===== src/rtl/therm_n1_load_store.sv =====
// Load/store stage: computes the effective address, runs one doubleword access on the
// simple memory bus and returns the extended load result or a fault code.
module therm_n1_load_store #(
    parameter int TIMEOUT_CYCLES = 255
) (
    input  logic        clock,
    input  logic        reset_neg,
    input  logic        req_valid,
    output logic        req_ready,
    input  logic        req_store,
    input  logic [2:0]  req_funct3,
    input  logic [63:0] req_base,
    input  logic [11:0] req_offset,
    input  logic [63:0] req_store_data,
    input  logic [4:0]  req_rd,
    output logic [63:0] mem_address,
    output logic        mem_chip_enable,
    output logic        mem_write_enable,
    output logic [7:0]  mem_byte_enable,
    output logic [63:0] mem_data_store,
    input  logic [63:0] mem_data_load,
    input  logic        mem_ready,
    output logic        resp_valid,
    output logic [1:0]  resp_fault,
    output logic        wb_valid,
    output logic [4:0]  wb_rd,
    output logic [63:0] wb_data
);

    localparam int CNT_W = $clog2(TIMEOUT_CYCLES + 1);
    localparam logic [CNT_W-1:0] CNT_LAST = CNT_W'(TIMEOUT_CYCLES - 1);

    localparam logic [1:0] FAULT_NONE     = 2'd0;
    localparam logic [1:0] FAULT_MISALIGN = 2'd1;
    localparam logic [1:0] FAULT_ILLEGAL  = 2'd2;
    localparam logic [1:0] FAULT_TIMEOUT  = 2'd3;

    typedef enum logic [1:0] {
        IDLE    = 2'd0,
        ACCESS  = 2'd1,
        RESPOND = 2'd2
    } state_t;

    state_t           state, state_nx;
    logic [2:0]       funct3_q, funct3_nx;
    logic             store_q, store_nx;
    logic [2:0]       lane_q, lane_nx;
    logic [CNT_W-1:0] cnt_q, cnt_nx;

    logic [63:0] mem_address_nx;
    logic        mem_chip_enable_nx;
    logic        mem_write_enable_nx;
    logic [7:0]  mem_byte_enable_nx;
    logic [63:0] mem_data_store_nx;
    logic        resp_valid_nx;
    logic [1:0]  resp_fault_nx;
    logic        wb_valid_nx;
    logic [4:0]  wb_rd_nx;
    logic [63:0] wb_data_nx;

    logic signed [63:0] offset_sext;
    logic [63:0]        ea;
    logic               req_illegal;
    logic               req_misaligned;

    // Lane mask for an access of 2**size_log bytes starting at byte lane 'lane'.
    function automatic logic [7:0] lane_mask(input logic [1:0] size_log, input logic [2:0] lane);
        logic [7:0] m;
        case (size_log)
            2'd0:    m = 8'h01;
            2'd1:    m = 8'h03;
            2'd2:    m = 8'h0F;
            default: m = 8'hFF;
        endcase
        return m << lane;
    endfunction

    function automatic logic is_misaligned(input logic [1:0] size_log, input logic [2:0] lo);
        logic r;
        case (size_log)
            2'd0:    r = 1'b0;
            2'd1:    r = lo[0];
            2'd2:    r = |lo[1:0];
            default: r = |lo[2:0];
        endcase
        return r;
    endfunction

    // Shift the addressed bytes down to bit 0, then sign- or zero-extend to 64 bits.
    function automatic logic [63:0] load_extend(input logic [63:0] raw, input logic [2:0] lane,
                                                input logic [2:0] f3);
        logic [63:0] d;
        logic [63:0] r;
        d = raw >> {lane, 3'b000};
        case (f3)
            3'b000:  r = {{56{d[7]}}, d[7:0]};
            3'b001:  r = {{48{d[15]}}, d[15:0]};
            3'b010:  r = {{32{d[31]}}, d[31:0]};
            3'b100:  r = {56'd0, d[7:0]};
            3'b101:  r = {48'd0, d[15:0]};
            3'b110:  r = {32'd0, d[31:0]};
            default: r = d;
        endcase
        return r;
    endfunction

    assign offset_sext    = {{52{req_offset[11]}}, req_offset};
    assign ea             = req_base + offset_sext;
    assign req_illegal    = req_store ? req_funct3[2] : (req_funct3 == 3'b111);
    assign req_misaligned = is_misaligned(req_funct3[1:0], ea[2:0]);
    assign req_ready      = (state == IDLE);

    always_comb begin
        state_nx            = state;
        funct3_nx           = funct3_q;
        store_nx            = store_q;
        lane_nx             = lane_q;
        cnt_nx              = cnt_q;
        mem_address_nx      = mem_address;
        mem_chip_enable_nx  = mem_chip_enable;
        mem_write_enable_nx = mem_write_enable;
        mem_byte_enable_nx  = mem_byte_enable;
        mem_data_store_nx   = mem_data_store;
        resp_valid_nx       = 1'b0;
        resp_fault_nx       = resp_fault;
        wb_valid_nx         = 1'b0;
        wb_rd_nx            = wb_rd;
        wb_data_nx          = wb_data;

        unique case (state)
            IDLE: begin
                if (req_valid) begin
                    funct3_nx = req_funct3;
                    store_nx  = req_store;
                    lane_nx   = ea[2:0];
                    wb_rd_nx  = req_rd;
                    cnt_nx    = '0;
                    // Illegal width takes priority over alignment; either skips the bus.
                    if (req_illegal) begin
                        state_nx      = RESPOND;
                        resp_valid_nx = 1'b1;
                        resp_fault_nx = FAULT_ILLEGAL;
                    end else if (req_misaligned) begin
                        state_nx      = RESPOND;
                        resp_valid_nx = 1'b1;
                        resp_fault_nx = FAULT_MISALIGN;
                    end else begin
                        state_nx            = ACCESS;
                        resp_fault_nx       = FAULT_NONE;
                        mem_chip_enable_nx  = 1'b1;
                        mem_write_enable_nx = req_store;
                        mem_address_nx      = {ea[63:3], 3'b000};
                        mem_byte_enable_nx  = req_store ? lane_mask(req_funct3[1:0], ea[2:0]) : 8'hFF;
                        mem_data_store_nx   = req_store_data << {ea[2:0], 3'b000};
                    end
                end
            end
            ACCESS: begin
                // A completion arriving on the final timeout cycle still counts as a completion.
                if (mem_ready) begin
                    state_nx            = RESPOND;
                    mem_chip_enable_nx  = 1'b0;
                    mem_write_enable_nx = 1'b0;
                    resp_valid_nx       = 1'b1;
                    resp_fault_nx       = FAULT_NONE;
                    wb_valid_nx         = !store_q && (wb_rd != 5'd0);
                    if (!store_q) begin
                        wb_data_nx = load_extend(mem_data_load, lane_q, funct3_q);
                    end
                end else if (cnt_q == CNT_LAST) begin
                    state_nx            = RESPOND;
                    mem_chip_enable_nx  = 1'b0;
                    mem_write_enable_nx = 1'b0;
                    resp_valid_nx       = 1'b1;
                    resp_fault_nx       = FAULT_TIMEOUT;
                end else begin
                    cnt_nx = cnt_q + 1'b1;
                end
            end
            RESPOND: begin
                state_nx = IDLE;
            end
            default: begin
                state_nx = IDLE;
            end
        endcase
    end

    always_ff @(posedge clock or negedge reset_neg) begin
        if (!reset_neg) begin
            state            <= IDLE;
            funct3_q         <= 3'd0;
            store_q          <= 1'b0;
            lane_q           <= 3'd0;
            cnt_q            <= '0;
            mem_address      <= 64'd0;
            mem_chip_enable  <= 1'b0;
            mem_write_enable <= 1'b0;
            mem_byte_enable  <= 8'd0;
            mem_data_store   <= 64'd0;
            resp_valid       <= 1'b0;
            resp_fault       <= 2'd0;
            wb_valid         <= 1'b0;
            wb_rd            <= 5'd0;
            wb_data          <= 64'd0;
        end else begin
            state            <= state_nx;
            funct3_q         <= funct3_nx;
            store_q          <= store_nx;
            lane_q           <= lane_nx;
            cnt_q            <= cnt_nx;
            mem_address      <= mem_address_nx;
            mem_chip_enable  <= mem_chip_enable_nx;
            mem_write_enable <= mem_write_enable_nx;
            mem_byte_enable  <= mem_byte_enable_nx;
            mem_data_store   <= mem_data_store_nx;
            resp_valid       <= resp_valid_nx;
            resp_fault       <= resp_fault_nx;
            wb_valid         <= wb_valid_nx;
            wb_rd            <= wb_rd_nx;
            wb_data          <= wb_data_nx;
        end
    end

endmodule

===== config.mk =====
export PLATFORM = ihp-sg13g2
export DESIGN_NAME = therm_n1_load_store
export DESIGN_NICKNAME = d
export VERILOG_FILES = /design/src/rtl/therm_n1_load_store.sv
export SDC_FILE = /design/constraint.sdc
export NUM_CORES = 1
export LEC_CHECK = 0
export BUFFER_PORTS_ARGS = -buffer_cell sg13g2_buf_2
export CAP_MARGIN = 20
export CELL_PAD_IN_SITES_DETAIL_PLACEMENT = 1
export CELL_PAD_IN_SITES_GLOBAL_PLACEMENT = 1
export CORE_MARGIN = 25
export CORE_UTILIZATION = 43
export DETAILED_ROUTE_END_ITERATION = 7
export PLACE_DENSITY_LB_ADDON = 0.1
export SLEW_MARGIN = 20
export SYNTH_ARGS = -nofsm -noshare
export SYNTH_HDL_FRONTEND = slang
export SYNTH_SLANG_ARGS = --single-unit

===== constraint.sdc =====
create_clock -name clock -period 2.6 [get_ports clock]
set_clock_uncertainty 0.2 [all_clocks]
set_input_delay 0.26 -clock clock [delete_from_list [all_inputs] [get_ports clock]]
set_output_delay 0.26 -clock clock [all_outputs]
set_load 0.005 [all_outputs]

## Yosys cells after proc, flatten, opt, wreduce, memory -nomap -nowiden

Index checks and enable logic that the tools add are counted.

| word-level totals | value |
|---|---|
| register bits | 225 |
| output and inout bits | 212 |
| logic and storage cells | 98 |

| cells by class | value |
|---|---|
| add/subtract/negate cells | 2 |
| eq/ne operators | 16 |
| shift-type cells | 3 |
| muxes and demuxes | 43 |
| bitwise operators | 3 |
| reduce and logical (&&, ||, !) cells | 16 |

Operator list:

| operator | count |
|---|---|
| $pmux 64 s6 | 1 |
| $add 64x64->64 | 1 |
| $mux 8 | 8 |
| $shl 64x6->64 | 1 |
| $shr 64x6->64 | 1 |
| $pmux 8 s3 | 1 |
| $mux 2 | 9 |
| $mux 1 | 17 |
| $pmux 8 s2 | 1 |
| $eq 3x3->1 const B | 4 |
| $ne 2x2->1 const B | 5 |
| $add 8x1->8 const B | 1 |
| $eq 8x8->1 const B | 1 |
| $pmux 2 s2 | 2 |
| $reduce_and 4->1 | 2 |
| $shl 8x3->8 | 1 |
| $pmux 1 s2 | 3 |
| $reduce_and 3->1 | 2 |
| $reduce_and 5->1 | 1 |
| $reduce_bool 5->1 | 1 |
| $eq 2x1->1 const B | 2 |
| $logic_not 2->1 | 2 |
| $reduce_and 2->1 | 2 |
| $eq 3x1->1 const B | 1 |
| other kinds (11) | 13 |

## Depth between registers and ports, before layout

Gate-level depths: netlist (run 1).

| depth | value |
|---|---|
| depth after elaboration | 9 |
| gate-level depth with buffers | 15 |

## Least setup slack after synthesis (run 1)

No wires, ideal clock.

| path | value |
|---|---|
| path type | in2reg |
| start point | input port req_base[15] |
| end point | register mem_address[60] |
| library setup time | 127 ps |
| arrival time | 1732 ps |
| setup slack | 541 ps |
| cell stages on the path | 15 |
| path buffers | 5 |
| path through | buf_16 -> nor3_2 -> nand3_1 -> buf_4 -> or2_1 -> a221oi_1 -> a221oi_1 -> buf_4 -> o21ai_1 -> buf_4 -> a22oi_1 -> buf_4 -> mux2_1 -> xor2_1 -> o21ai_1 |

| between the ends | value |
|---|---|
| cells in the longest elaborated chain, start to end | 1 |

RTL lines:

| what | line | source |
|---|---|---|
| from (decl) | 12 | `input logic [63:0] req_base,` |
| $add 64x64->64 | 108 | `assign ea = req_base + offset_sext;` |
| to (signal assigned) | 212 | `mem_address <= mem_address_nx;` |
| to (decl) | 16 | `output logic [63:0] mem_address,` |

No other way between the ends.
A chain may end at the register's enable or synchronous reset.

## Worst setup path in the final report (run 1)

| path | value |
|---|---|
| start point | register lane_q[0] |
| end point | register wb_data[41] |

| between the ends | value |
|---|---|
| cells in the longest elaborated chain, start to end | 2 |

RTL lines:

| what | line | source |
|---|---|---|
| from (decl) | 47 | `logic [2:0] lane_q, lane_nx;` |
| from (signal assigned) | 210 | `lane_q <= lane_nx;` |
| $shr 64x6->64 | 94 | `d = raw >> {lane, 3'b000};` |
| $pmux 64 s6 | 95 | `case (f3)` |
| to (signal assigned) | 221 | `wb_data <= wb_data_nx;` |
| to (decl) | 27 | `output logic [63:0] wb_data` |

No other way between the ends.

==> results of run 1 <==
[worst min-delay path by stage]
stage | slack (ns) | depth (start not counted) | end | from
after detailed placement | 0.08 | 2 | mem_address[31] | mem_address[31]
after CTS | 0.000006 | 3 | mem_address[21] | req_base[21]
after floorplan | 0.07 | 2 | mem_data_store[0] | mem_data_store[0]
final | 0.03 | 3 | mem_address[21] | req_base[21]
after global placement | 0.07 | 2 | mem_data_store[54] | mem_data_store[54]
after global routing | 0.006 | 3 | mem_address[21] | req_base[21]
[logic make-up after synthesis]
kind of cell / Yosys count
mux: 128
compound gates: 492
flops: 225
other cells: 1
buf+inv: 356
xor+xnor: 96
simple gates: 702
[worst register-to-register path: stages (launching register included)]
cell and delay (ns):
dfrbpq_1 0.26, buf_2 0.18, mux2_1 0.23, mux2_1 0.17, a21oi_1 0.13, nor2_1 0.05, a21oi_1 0.07, nor3_1 0.09
nor3_1 0.24, buf_1 0.26, buf_1 0.21, a22oi_1 0.09
[cell usage after synthesis, drive strengths merged]
master  number
nand2      249
buf        248
dfrbpq     225
o21ai      211
a21oi      139
nor2       122
inv        108
mux2        95
a22oi       83
nand3       64
xnor2       56
and2        43
nor3        43
xor2        40
a21o        39
nor2b       38
nand4       34
mux4        33
nand2b      25
and3        24
a221oi      20
nor4        16
nand3b      15
or2         15
and4         8
or4          4
or3          2
tielo        1
[where the power goes]
group / internal [mW] / switching [mW]
registers: 6.66 / 0.602
clock network: 2.09 / 1.12
logic: 2.05 / 2.48
total: 10.8 / 4.20
[flip-flops by register name, summed over array words and instances (netlist names)]
register          cells
wb_rd                 5
funct3_q              3
wb_valid              1
mem_address          61
mem_write_enable      1
resp_valid            1
store_q               1
state                 2
lane_q                3
mem_chip_enable       1
mem_byte_enable       8
mem_data_store       64
cnt_q                 8
resp_fault            2
wb_data              64
[routing by layer]
layer   track usage (%)  vias to the layer above
Metal5                0                        -
Metal4            0.484                        6
Metal3             18.9                      375
Metal2             30.0                     7833
Metal1                -                     8042
[stage by stage]
stage	std cells	worst slack (ns)	instance area, µm²	hold slack [ns]
after floorplan	2002	0.541	29300	0.0696
after global placement	2424	0.108	32700	0.0705
after detailed placement	2424	0.0483	32700	0.0782
after CTS	2496	0.339	34900	0.00000588
after global routing	2497	0.140	34900	0.00585
final	2497	0.293	34900	0.0292
[cell type report]
| type | count | share of cell area (%) |
|---|---|---|
| Multi-Input combinational cell | 1418 | 43.9 |
| Clock inverter | 1 | 0.0156 |
| Timing Repair Buffer | 700 | 17.8 |
| Sequential cell | 225 | 31.6 |
| Clock buffer | 42 | 4.90 |
| Tie cell | 3 | 0.0624 |
| Inverter | 108 | 1.69 |
[what timing repair did]
item,in CTS,in global routing
endpoints found under the hold margin,36,1
resized for setup,0,0
hold buffers,29,1
==> metrics.md, run 1 <==
| Metric | Value |
|---|---|
| Pwr Total | 15.0 mW |
| Max Clk Rate | 434 MHz |
| Core Rows | 68 |
| Top post-synthesis cells by area | dfrbpq_1, o21ai_1, nand2_1 |
| DRT Wirelength | 92500 µm |
| CTS Buf Count | 38 |
| Post-Synthesis Cells | 2000 |
| Synth unique cells | 38 |
| Chip width | 311 µm |
| Most frequent cells in the layout | buf_2, nand2_1, dfrbpq_1, buf_1, o21ai_1 |
| Max-fanout violation count | 0 |
| Routed Antenna Nets | 0 |
| Final setup viols | 0 |
| Total track usage | 12.1% |
| Die Ht | 311 µm |
| Ports | 429 |
| Crit path largest cell delay | 0.26 ns |
| Drt initial violations | 1247 |
| Post-synthesis simple-gate area fraction | 20.8% |
| Ant diodes | 0 |
| Worst hold path class | in -> reg |
| Cell Pwr Density | 430 nW/µm² |
| Filler cells | 4657 |
| Register Area | 11000 µm² |
| Fin nets | 2711 |
| WL Metal4 | 3320 µm |
| Complex-gate fraction of the synthesized area | 16.6% |
| Wl on Metal2 | 48300 µm |
| Most common cell after layout, fill and taps aside | buf_2 |
| Initial Util | 43.8% |
| Tapcells inserted | 0 |
| Crit path to | wb_data[41] |
| Util after Layout | 52.1% |
| Peak fanout along the critical path | 8 |
| Crit path depth | 11 |
| Main combinational cell family by area after synthesis | simple AND/OR/NAND/NOR gates |
| CP endpoint kind | flip-flop |
| Die area | 96600 µm² |
| Crit Reg-Reg Endpoint | wb_data[41] |
| MaxCap Viol Count | 0 |
| Multi-input gate area | 15300 µm² |
| Slew margin rel. | 80.1% |
| #FFs+latches synth | 225 |
| CP arrival | 2.28 ns |
| Routed WL per cell | 37.0 µm |
| Leakage | 1970 nW |
| Initial antenna violation count | 0 |
| WP buf/inv | 3 |
| Post-DP HPWL | 77600 µm |
| Share of the synthesized area in the top cell type | 37.7% |
| Tmin final | 2.31 ns |
| Register area share after synthesis | 37.7% |
| R2R depth | 11 |
| Worst Path Required | 2.57 ns |
| Yosys top cell by area | dfrbpq_1 |
| CTS tree | done |
| Critical-path cell list | buf_2, mux2_1, mux2_1, a21oi_1, nor2_1, a21oi_1, nor3_1, nor3_1, buf_1, buf_1, a22oi_1 |
| Ratio of cells with drive above 1 in the final layout | 20.2% |
| Final hold violations | 0 |
| Setup TNS | 0 ns |
| CP Launch Type | flip-flop |
| Worst-path clk slew | 0.02 ns |
| Mean Syn Cell Area | 14.6 µm² |
| CP delay by family, top | buffers and inverters |
| Number of H-tree levels | 3 |
| Drt drc | 0 |
| Actual slew at the worst max-slew pin | 0.499 ns |
| Vias/cell | 6.51 |
| Area grow syn2layout | 19.2% |
| WL Metal3 | 40800 µm |
| Post-synthesis cell area | 29300 µm² |
| Crit-path slowest cell | dfrbpq_1 |
| Clock Latency Late Sink | 0.31 ns |
| Setup repair bufs after CTS | 0 |
| Core area | 66900 µm² |
| CTS Sinks | 225 |
| Mux contribution to synthesized area | 10.2% |
| Max VDD drop | 9130 µV |
| Kind of critical path | reg -> reg |
| XOR/XNOR Fraction of Synth Area | 4.76% |
| Worst reg2reg startpoint | lane_q[0] |
| Largest net degree at the start of global routing | 9 |
| RSZ-0062 raised after global routing | no |
| CTS root buf | buf_8 |
| Placer Congestion | 0.599 |
| First-pass GRT wire length | 134000 µm |
| Status | finished, final reports clean |
| Pre-antenna DRT Iters | 5 |
| Final max-slew violation count | 0 |
| Maximum clock path buffer count | 3 |
| Worst Setup SP | lane_q[0] |
| Final Cycle Share | 88.7% |
| Number of global-route vias before repair | 16900 |
| Ys Warns | 1 |
| Top Metal Used | Metal5 |
| GR Overflow Total | 0 |
| IO buf count | 425 |
| R2R Setup Slk | 0.29 ns |
| Via count | 16300 |
(Power assumes the default switching activity.)
==> inputs of run 2 (changes only) <==
PLACE_DENSITY_LB_ADDON = 0.15   (was 0.1)
==> metrics.md, run 2 (synthesized netlist as in run 1, its figures left out) <==
| Metric | Value |
|---|---|
| Status | finished, final reports clean |
| Total track usage | 11.9% (-0.19 points) |
| CP most frequent cell | o21ai_1 |
| Number of global-route vias before repair | 17200 (+1.9%) |
| GR Overflow Total | 0 (unchanged) |
| Fin nets | 2726 (+0.55%) |
| Pre-antenna DRT Iters | 4 (-1) |
| Core area | 66900 µm² (unchanged) |
| Most common cell after layout, fill and taps aside | buf_2 |
| Biggest regs | mem_data_store (64), wb_data (64), mem_address (61) |
| MaxCap Viol Count | 0 (unchanged) |
| Final max-slew violation count | 0 (unchanged) |
| Tmin final | 2.48 ns (+0.171 ns) |
| Clock Latency Late Sink | 0.31 ns (about the same) |
| CP arrival | 2.46 ns (+0.18 ns) |
| CTS root buf | buf_8 |
| Leakage | 1950 nW (-0.94%) |
| Max-fanout violation count | 0 (unchanged) |
| CTS Sinks | 225 (unchanged) |
| Util after Layout | 52.5% (+0.30 points) |
| Place WS | -0.150 ns (-0.198 ns) |
| Cell Pwr Density | 427 nW/µm² (-0.81%) |
| Slew margin rel. | 71.5% (-8.6 points) |
| Maximum clock path buffer count | 3 (unchanged) |
| Crit path largest cell delay | 0.37 ns (+0.11 ns) |
| Area grow syn2layout | 19.9% |
| RSZ-0062 raised after global routing | no |
| WL Metal3 | 39200 µm (-4.1%) |
| CP Launch Type | primary input |
| Max Clk Rate | 404 MHz (-6.9%) |
| Critical-path cell list | dlygate4sd3_1, buf_2, nor4_2, nand2_1, or4_1, o21ai_1, nand3b_1, a22oi_1, inv_1, a21oi_1, mux2_1, o21ai_1 |
| Die area | 96600 µm² (unchanged) |
| Ratio of cells with drive above 1 in the final layout | 20.0% (-0.24 points) |
| Placer Congestion | 0.594 (-0.79%) |
| Dpl cells | 2432 (+0.33%) |
| Final Instance Count excl. Fillers | 2512 (+0.60%) |
| Worst Path Required | 2.58 ns (about the same) |
| IO buf count | 425 (unchanged) |
| CTS tree | done |
| Number of H-tree levels | 3 (unchanged) |
| Tapcells inserted | 0 (unchanged) |
| Ant diodes | 0 (unchanged) |
| DRT Wirelength | 90800 µm (-1.9%) |
| Final WS setup | 0.122 ns (-0.171 ns) |
| Vias/cell | 6.60 (+1.3%) |
| Final Cycle Share | 95.3% (+6.6 points) |
| WL Metal4 | 4390 µm (+32%) |
| Setup TNS | 0 ns (unchanged) |
| Largest net degree at the start of global routing | 9 (unchanged) |
| Hold Crit Depth | 3 (unchanged) |
| Ports | 429 (unchanged) |
| Routed Antenna Nets | 0 (unchanged) |
| Filler cells | 4720 (+1.4%) |
| CP endpoint kind | flip-flop |
| Drt initial violations | 928 (-26%) |
| Kind of critical path | in -> reg |
| Initial antenna violation count | 0 (unchanged) |
| First-pass GRT wire length | 133000 µm (-0.59%) |
| Final hold violations | 0 (unchanged) |
| Max VDD drop | 12700 µV (+39%) |
| Wl on Metal2 | 47200 µm (-2.4%) |
| Core Rows | 68 (unchanged) |
| Worst hold path class | in -> reg |
| Crit-path slowest cell | dlygate4sd3_1 |
| Worst-path clk slew | 0.03 ns (about the same) |
| Drt drc | 0 (unchanged) |
| Chip width | 311 µm (unchanged) |
| R2R depth | 11 (unchanged) |
| Actual slew at the worst max-slew pin | 0.714 ns (+0.215 ns) |
| Peak fanout along the critical path | 5 (-3) |
| Initial Util | 43.8% (unchanged) |
| Die Ht | 311 µm (unchanged) |
| Routed WL per cell | 36.1 µm (-2.4%) |
| Final setup viols | 0 (unchanged) |
| Register Area | 11000 µm² (unchanged) |
| Most frequent cells in the layout | buf_2, nand2_1, buf_1, dfrbpq_1, o21ai_1 |
| Post-DP HPWL | 76300 µm (-1.6%) |
| Via count | 16600 (+1.9%) |
| CTS Buf Count | 38 (unchanged) |
| WHS | 0.0281 ns (-0.00117 ns) |
| Multi-input gate area | 15300 µm² (about the same) |
-- run 2: changes by cell type in the layout (fill, tap and decap cells not counted) --
cell           previous run  this run
buf_4                     5         6
buf_1                   220       232
buf_2                   444       437
nand2_1                 249       248
buf_8                    10        12
dlygate4sd3_1            30        37
nand2_2                   0         1
-- run 2: critical path: cells and delay by family --
family,cells,cell delay [ns]
AO/OA/AOI/OAI,4,0.68
buffers and inverters,3,0.55
multiplexers,1,0.21
AND/OR/NAND/NOR,4,0.75
-- run 2: final cells by class --
type	count	share of cell area, %
multi-input cells	1418	43.7
flip-flops and latches	225	31.4
repair buffers	715	18.3
clock buffers	42	4.87
inverters	108	1.68
tie cells	3	0.0621
clock inverters	1	0.0155
-- run 2: power breakdown --
group | switching [mW] | total [mW] | internal (mW)
clock | 1.11 | 3.21 | 2.09
combinational | 2.46 | 4.52 | 2.06
sequential | 0.586 | 7.24 | 6.66
total | 4.16 | 15.0 | 10.8
-- run 2: per-stage QoR --
stage | instance area (µm²) | power [mW]
detailed placement | 32800 | 11.8
finish | 35100 | 15.0
global placement | 32700 | 11.7
global route | 35100 | 15.7
CTS | 35100 | 15.1
floorplan | 29300 | 9.41
-- run 2: layer usage --
layer	part of all wire, %	GRT usage [%]
Metal5	0.053	0
Metal4	4.8	0.623
Metal3	43	18.3
Metal2	52	29.7
-- run 2: final timing paths --
check	from	endpoint	slack, ns
max	req_base[21]	mem_address[59]	0.12
min	req_base[26]	mem_address[26]	0.03
max reg2reg	lane_q[0]	wb_data[38]	0.30
min reg2reg	mem_address[16]	mem_address[16]	0.08
max in group asynchronous	reset_neg	wb_data[34]	1.37
min in group asynchronous	reset_neg	mem_address[22]	0.05
-- run 2: what timing repair did --
action | 4_1_cts | 5_1_grt
setup buffers | 0 | 0
resized for setup | 0 | 1
endpoints found under the hold margin | 46 | 0
endpoints found under the setup margin | 0 | 3
hold buffers | 37 | 0
